===== config.mk =====
export PLATFORM = ihp-sg13g2
export DESIGN_NAME = spm_product_collector
export DESIGN_NICKNAME = d
export VERILOG_FILES = /design/src/rtl/spm_pkg.sv /design/src/rtl/spm_bit_counter.sv /design/src/rtl/spm_product_collector.sv
export SDC_FILE = /design/constraint.sdc
export NUM_CORES = 1
export LEC_CHECK = 0
export BUFFER_PORTS_ARGS = -buffer_cell sg13g2_buf_2
export CORE_AREA = 25 25 88 91
export CTS_BUF_LIST = sg13g2_buf_8 sg13g2_buf_16
export DETAILED_ROUTE_END_ITERATION = 16
export DIE_AREA = 0 0 113 116
export PLACE_DENSITY = 0.71
export SYNTH_ARGS = -nofsm -noshare
export SYNTH_HDL_FRONTEND = slang
export SYNTH_SLANG_ARGS = --single-unit
export TNS_END_PERCENT = 5

===== constraint.sdc =====
create_clock -name clk -period 1.15 [get_ports clk]
set_input_delay 0.345 -clock clk [delete_from_list [all_inputs] [get_ports clk]]
set_output_delay 0.345 -clock clk [all_outputs]
set_load 0.05 [all_outputs]

===== src/rtl/spm_pkg.sv =====
// Shared constants and state encoding for the serial-parallel multiplier
// product path.
package spm_pkg;

    localparam int SPM_PROD_W = 16;

    typedef enum logic [1:0] {
        IDLE  = 2'd0,
        SHIFT = 2'd1,
        DONE  = 2'd2
    } spm_state_e;

endpackage


===== src/rtl/spm_bit_counter.sv =====
// Terminal-count bit counter: counts 0..TC-1, holds at TC-1 instead of
// wrapping, and raises o_last while sitting on the terminal value.
module spm_bit_counter #(
    parameter int TC = 16
) (
    input  logic clk,
    input  logic rst,
    input  logic i_clr,
    input  logic i_en,
    output logic o_last
);

    localparam int CW = (TC > 1) ? $clog2(TC) : 1;

    logic [CW-1:0] r_cnt;
    logic          w_last;

    assign w_last = (r_cnt == CW'(TC - 1));
    assign o_last = w_last;

    always_ff @(posedge clk or negedge rst) begin
        if (!rst) begin
            r_cnt <= '0;
        end else if (i_clr) begin
            r_cnt <= '0;
        end else if (i_en && !w_last) begin
            r_cnt <= r_cnt + CW'(1);
        end
    end

endmodule


===== src/rtl/spm_product_collector.sv =====
// Deserialises the LSB-first product stream of the SPM into a parallel word
// and hands it off with a valid/ready handshake.
module spm_product_collector
    import spm_pkg::*;
#(
    parameter int WIDTH = SPM_PROD_W
) (
    input  logic             clk,
    input  logic             rst,
    input  logic             start,
    input  logic             ser_bit,
    output logic             busy,
    output logic [WIDTH-1:0] product,
    output logic             prod_valid,
    input  logic             prod_ready
);

    spm_state_e       r_state;
    spm_state_e       w_state_nxt;
    logic [WIDTH-1:0] r_sreg;
    logic             w_cnt_clr;
    logic             w_cnt_en;
    logic             w_cnt_last;
    logic             w_shift_en;

    spm_bit_counter #(
        .TC (WIDTH)
    ) u_cnt (
        .clk    (clk),
        .rst    (rst),
        .i_clr  (w_cnt_clr),
        .i_en   (w_cnt_en),
        .o_last (w_cnt_last)
    );

    always_ff @(posedge clk or negedge rst) begin
        if (!rst) begin
            r_state <= IDLE;
        end else begin
            r_state <= w_state_nxt;
        end
    end

    // Acceptance edges never sample ser_bit: only SHIFT enables the shifter.
    always_comb begin
        w_state_nxt = r_state;
        w_cnt_clr   = 1'b0;
        w_cnt_en    = 1'b0;
        w_shift_en  = 1'b0;
        case (r_state)
            IDLE: begin
                if (start) begin
                    w_state_nxt = SHIFT;
                    w_cnt_clr   = 1'b1;
                end
            end
            SHIFT: begin
                w_shift_en = 1'b1;
                w_cnt_en   = 1'b1;
                if (w_cnt_last) begin
                    w_state_nxt = DONE;
                end
            end
            DONE: begin
                if (prod_ready) begin
                    if (start) begin
                        w_state_nxt = SHIFT;
                        w_cnt_clr   = 1'b1;
                    end else begin
                        w_state_nxt = IDLE;
                    end
                end
            end
            default: begin
                w_state_nxt = IDLE;
            end
        endcase
    end

    // Right shift with insertion at the MSB leaves the first bit at bit 0.
    always_ff @(posedge clk or negedge rst) begin
        if (!rst) begin
            r_sreg <= '0;
        end else if (w_shift_en) begin
            r_sreg <= {ser_bit, r_sreg[WIDTH-1:1]};
        end
    end

    assign busy       = (r_state == SHIFT);
    assign prod_valid = (r_state == DONE);
    assign product    = r_sreg;

endmodule


==> results of run 1 <==
## worst max-delay path, stage by stage, from the launching register on
cell	delay, ps
dfrbpq_1	180
nand2b_2	170
inv_8	50
buf_2	140
## how the worst min path moves through the flow
stage	startpoint	to	depth (start not counted)
after floorplan	u_cnt.r_cnt[1]$_DFFE_PN0P_	u_cnt.r_cnt[1]$_DFFE_PN0P_	2
after global placement	u_cnt.r_cnt[1]$_DFFE_PN0P_	u_cnt.r_cnt[1]$_DFFE_PN0P_	2
after detailed placement	u_cnt.r_cnt[1]$_DFFE_PN0P_	u_cnt.r_cnt[1]$_DFFE_PN0P_	2
after CTS	u_cnt.r_cnt[1]$_DFFE_PN0P_	u_cnt.r_cnt[1]$_DFFE_PN0P_	2
after global routing	product[0]$_DFFE_PN0P_	product[0]$_DFFE_PN0P_	1
final	product[0]$_DFFE_PN0P_	product[0]$_DFFE_PN0P_	1
## per-layer routing
metal   wire length [microns]  vias up  GRT usage [%]
Metal1                      -      309              -
Metal2                   1250      273           6.65
Metal3                   1380        6           5.40
Metal4                     28        0              0
Metal5                      0        -              0
## synthesized netlist by cell type (2+ instances only)
library cell | instances | area (sq um)
buf_8 | 2 | 47.2
inv_1 | 2 | 10.9
a21oi_1 | 4 | 36.3
nor3_1 | 3 | 27.2
dfrbpq_1 | 22 | 1080
and4_1 | 2 | 29.0
nand3_1 | 2 | 18.1
mux2_1 | 16 | 290
nand2_1 | 2 | 14.5
## registers in the layout, indices dropped and copies added (netlist names)
signal,flops
u_cnt.r_cnt,4
product,16
r_state,2
## area by class of cell
type	count	area, sq um	share of cell area, %
clock buffers	5	118	5.94
repair buffers	27	240	12.1
inverters	3	29.0	1.46
flip-flops and latches	22	1080	54.3
clock inverters	2	10.9	0.548
multi-input cells	38	510	25.7
## logic make-up after synthesis
kind of cell           after synthesis
DFF                                 22
muxes                               16
and+or+nand+nor                     16
AOI/OAI and AO/OA                    6
buffers and inverters                6
## power breakdown
part	total, mW	switching, mW	internal [mW]
clock	0.509	0.183	0.325
sequential	1.75	0.185	1.57
combinational	1.32	0.785	0.532
## through the flow
stage / utilization, % / hold slack [ps] / setup slack (ps)
floorplan: - / 292 / 254
CTS: 49.5 / 323 / 111
global route: 49.5 / 332 / 82.5
detailed placement: 46.3 / 314 / 264
finish: 49.5 / 319 / 125
global placement: 46.3 / 304 / 290
==> summary.md, run 1 <==
| Metric | Value |
|---|---|
| Outcome | `complete, no violations` |
| WL per Instance | `27.5 microns` |
| Synthesis Warnings | `1` |
| Overflow after GRT | `0` |
| Xor and xnor fraction of the mapped netlist area | `0%` |
| Max Fclk | `0.976 GHz` |
| Final worst path period share | `89.1%` |
| LEAKAGE | `137 nW` |
| Worst reg2reg setup slack | `280 ps` |
| Initial Util | `42.6%` |
| Worst Tran Pin Value | `208 ps` |
| Fin area | `1980 sq um` |
| CTS resizes | `0` |
| Syn nets | `71` |
| Setup crit end | `busy` |
| Max-fanout violation count | `0` |
| Total Wirelength | `2660 microns` |
| Non-Filler Instances | `97` |
| CTS tree | `done` |
| Synth Area per Inst | `25.9 sq um` |
| Sink Count | `22` |
| H-Tree Depth | `2` |
| Sequential element share of the synthesized area | `63.1%` |
| Slew Limit Fails | `0` |
| Synth Flop Type | `dfrbpq_1` |
| Clock root cell | `buf_8` |
| R2R Path Start | `r_state[1]$_DFFE_PN0P_` |
| Worst-path maximum fanout | `6` |
| Filler cells | `237` |
| Hold bufs inserted after CTS | `0` |
| Critical path arrival | `680 ps` |
| Slew HR | `91.7%` |
| Clk buf depth | `2` |
| Die Area | `13100 sq um` |
| Post-DR vias/cell | `6.06` |
| Postcts setup bufs | `0` |
| Number of buffers added on ports | `22` |
| Crit Path Category | `register to output port` |
| Worst setup SP type | `register` |
| Initial antenna violation count | `0` |
| Die Ht | `116 microns` |
| Final hold vios | `0` |
| Main combinational cell family by area after synthesis | `multiplexers` |
| Inst Count DP | `90` |
| Syn Inst Count | `66` |
| Most common cell after layout, fill and taps aside | `buf_2` |
| Mux contribution to synthesized area | `17.0%` |
| Final-report setup violation count | `0` |
| Final HPWL DP | `2080 microns` |
| Initial drt markers | `27` |
| First-pass GRT wire length | `4130 microns` |
| CORE AREA | `4010 sq um` |
| Compound-cell area share of the yosys netlist | `3.40%` |
| CP endpoint kind | `output port` |
| TritonCTS Buffers | `5` |
| Number of global-route vias before repair | `633` |
| Hold Crit Class | `register to register` |
| Data required, critical path | `810 ps` |
| FF+latch count, synth | `22` |
| Placed Area | `1860 sq um` |
| Diode count | `0` |
| Vias post-DR | `588` |
| Nets | `102` |
| Crit path launch | `r_state[1]$_DFFE_PN0P_` |
| Tot GR Track Use | `2.99%` |
| Synth-to-Final Area Change | `16.1%` |
| Final min period | `1020 ps` |
| Clock Latency Late Sink | `140 ps` |
| Maximum VDD drop | `5.00 mV` |
| RD Place Congestion | `0.535` |
| Reg2reg path depth | `5` |
| Die width | `113 microns` |
| Most frequent cells in the layout | `buf_2 (24), dfrbpq_1 (22), mux2_1 (16)` |
| Share of cells above drive strength 1 | `32.0%` |
| Pwr per Cell Area | `1800 nW/um^2` |
| Clock-pin slew on the worst setup and hold paths | `30 ps` |
| Io pins | `23` |
| Max cap viols | `0` |
| Simple-gate share of the synthesized area | `9.45%` |
| # rows | `17` |
| Power Total | `3.58 mW` |
| Pin count of the biggest net entering global routing | `9` |
| Mapped Area | `1710 sq um` |
| Count of different cell masters after synthesis | `20` |
| RSZ-0062 raised after global routing | `no` |
| Setup TNS | `0 ps` |
| Clock skew | `2.11 ps` |
| TritonRoute pass-1 iters | `4` |
| Post-DRT Antenna Nets | `0` |
| Capturing point of the worst reg2reg path | `u_cnt.r_cnt[2]$_DFFE_PN0P_` |
| Tapcell count | `0` |
| DR DRC count | `0` |
Note: power is estimated with default switching activity, not from simulation.
==> inputs of run 2 (changes only) <==
Settings changed: REMOVE_ABC_BUFFERS set to 1.
==> run 2 against run 1 <==
First-iteration DRC count grew 140%. Routed wire length rose by 4.1%. Flip-flop and latch count unchanged. Critical path type unchanged. Largest cell class unchanged. Highest routed layer unchanged.
==> summary.md, run 2 (same netlist as run 1, synthesis figures left out) <==
| Metric | Value |
|---|---|
| Outcome | `complete, no violations` |
| Reg2reg path depth | `6` |
| R2R Path Start | `r_state[1]$_DFFE_PN0P_` |
| Pwr per Cell Area | `1810 nW/um^2` |
| Synth-to-Final Area Change | `16.6%` |
| Share of cells above drive strength 1 | `31.6%` |
| Final hold vios | `0` |
| Multi-input logic area | `510 sq um` |
| RD Place Congestion | `0.536` |
| Data required, critical path | `810 ps` |
| Dpl ws | `170 ps` |
| Number of global-route vias before repair | `607` |
| CP endpoint kind | `output port` |
| Die Ht | `116 microns` |
| Reg area | `1080 sq um` |
| Pin count of the biggest net entering global routing | `9` |
| Inst Count DP | `91` |
| Initial drt markers | `66` |
| CORE AREA | `4010 sq um` |
| Max Fclk | `0.942 GHz` |
| Clock skew | `0.950 ps` |
| Hold bufs inserted after CTS | `0` |
| # rows | `17` |
| Total Wirelength | `2770 microns` |
| Post-DRT Antenna Nets | `0` |
| Worst reg2reg setup slack | `160 ps` |
| Slew HR | `90.4%` |
| Slew Limit Fails | `0` |
| Tapcell count | `0` |
| TritonRoute pass-1 iters | `4` |
| WL per Instance | `28.3 microns` |
| Non-Filler Instances | `98` |
| Final worst path period share | `92.3%` |
| Final min period | `1060 ps` |
| Die Area | `13100 sq um` |
| Overflow after GRT | `0` |
| LEAKAGE | `138 nW` |
| RSZ-0062 raised after global routing | `no` |
| Worst setup SP type | `register` |
| Vias post-DR | `582` |
| First-pass GRT wire length | `4250 microns` |
| Clk buf depth | `2` |
| Max-fanout violation count | `0` |
| Clock Latency Late Sink | `140 ps` |
| Largest register FFs | `16` |
| Sink Count | `22` |
| Filler cells | `233` |
| PnR worst setup slack | `88.4 ps` |
| Clock-pin slew on the worst setup and hold paths | `30 ps` |
| TritonCTS Buffers | `5` |
| Number of buffers added on ports | `22` |
| Nets | `103` |
| Worst hold stages | `1` |
| Die width | `113 microns` |
| Tot GR Track Use | `3.17%` |
| Most common cell after layout, fill and taps aside | `buf_2` |
| Critical path arrival | `720 ps` |
| Post-DR vias/cell | `5.94` |
| Initial antenna violation count | `0` |
| Final-report setup violation count | `0` |
| DR DRC count | `0` |
| Io pins | `23` |
| Initial Util | `42.6%` |
| H-Tree Depth | `2` |
| Worst-path maximum fanout | `7` |
| Hold Crit Class | `register to register` |
| Hold path endpoint | `product[0]$_DFFE_PN0P_` |
| Max cap viols | `0` |
| Worst Tran Pin Value | `241 ps` |
| Setup TNS | `0 ps` |
| HP Start | `product[0]$_DFFE_PN0P_` |
| CTS resizes | `0` |
| Clock root cell | `buf_8` |
| Postcts setup bufs | `0` |
| Capturing point of the worst reg2reg path | `u_cnt.r_cnt[1]$_DFFE_PN0P_` |
| Diode count | `0` |
| Final HPWL DP | `2160 microns` |
| Maximum VDD drop | `6.83 mV` |
| Most frequent cells in the layout | `buf_2 (24), dfrbpq_1 (22), mux2_1 (16)` |
| CTS tree | `done` |
| Crit Path Category | `register to output port` |
-- run 2: cell type report --
cell class,count,share of cell area [%]
Clock buffer,5,5.92
Clock inverter,2,0.546
Inverter,3,1.46
Multi-Input combinational cell,38,25.6
Sequential cell,22,54.1
Timing Repair Buffer,28,12.4
-- run 2: worst max-delay path, stage by stage (launching register included) --
cell,delay [ps]
dfrbpq_1,180
nand2b_2,210
inv_8,40
buf_2,140
-- run 2: through the flow --
step	instance area, sq um	power [mW]	hold slack [ps]	utilization (%)
floorplan	1620	2.72	292	-
global placement	1860	3.09	314	46.5
detailed placement	1860	3.13	314	46.5
CTS	1990	3.65	322	49.7
global route	1990	3.79	343	49.7
finish	1990	3.60	319	49.7
-- run 2: worst max path at each step --
stage,startpoint,endpoint,cells past startpoint
global placement,r_state[1]$_DFFE_PN0P_,u_cnt.r_cnt[1]$_DFFE_PN0P_,6
global route,r_state[1]$_DFFE_PN0P_,busy,3
detailed placement,r_state[1]$_DFFE_PN0P_,u_cnt.r_cnt[2]$_DFFE_PN0P_,6
floorplan,r_state[1]$_DFFE_PN0P_,busy,2
CTS,r_state[1]$_DFFE_PN0P_,busy,3
finish,r_state[1]$_DFFE_PN0P_,busy,3
-- run 2: power breakdown --
group          total, mW  switching [mW]  internal [mW]
clock              0.511           0.186          0.325
sequential          1.76           0.188           1.57
combinational       1.33           0.795          0.536
-- run 2: layer usage --
layer   wire length [microns]  vias to the layer above  track usage [%]
Metal4                     34                        0                0
Metal5                      0                        -                0
Metal2                   1480                      262             8.26
Metal1                      -                      312                -
Metal3                   1250                        8             4.76
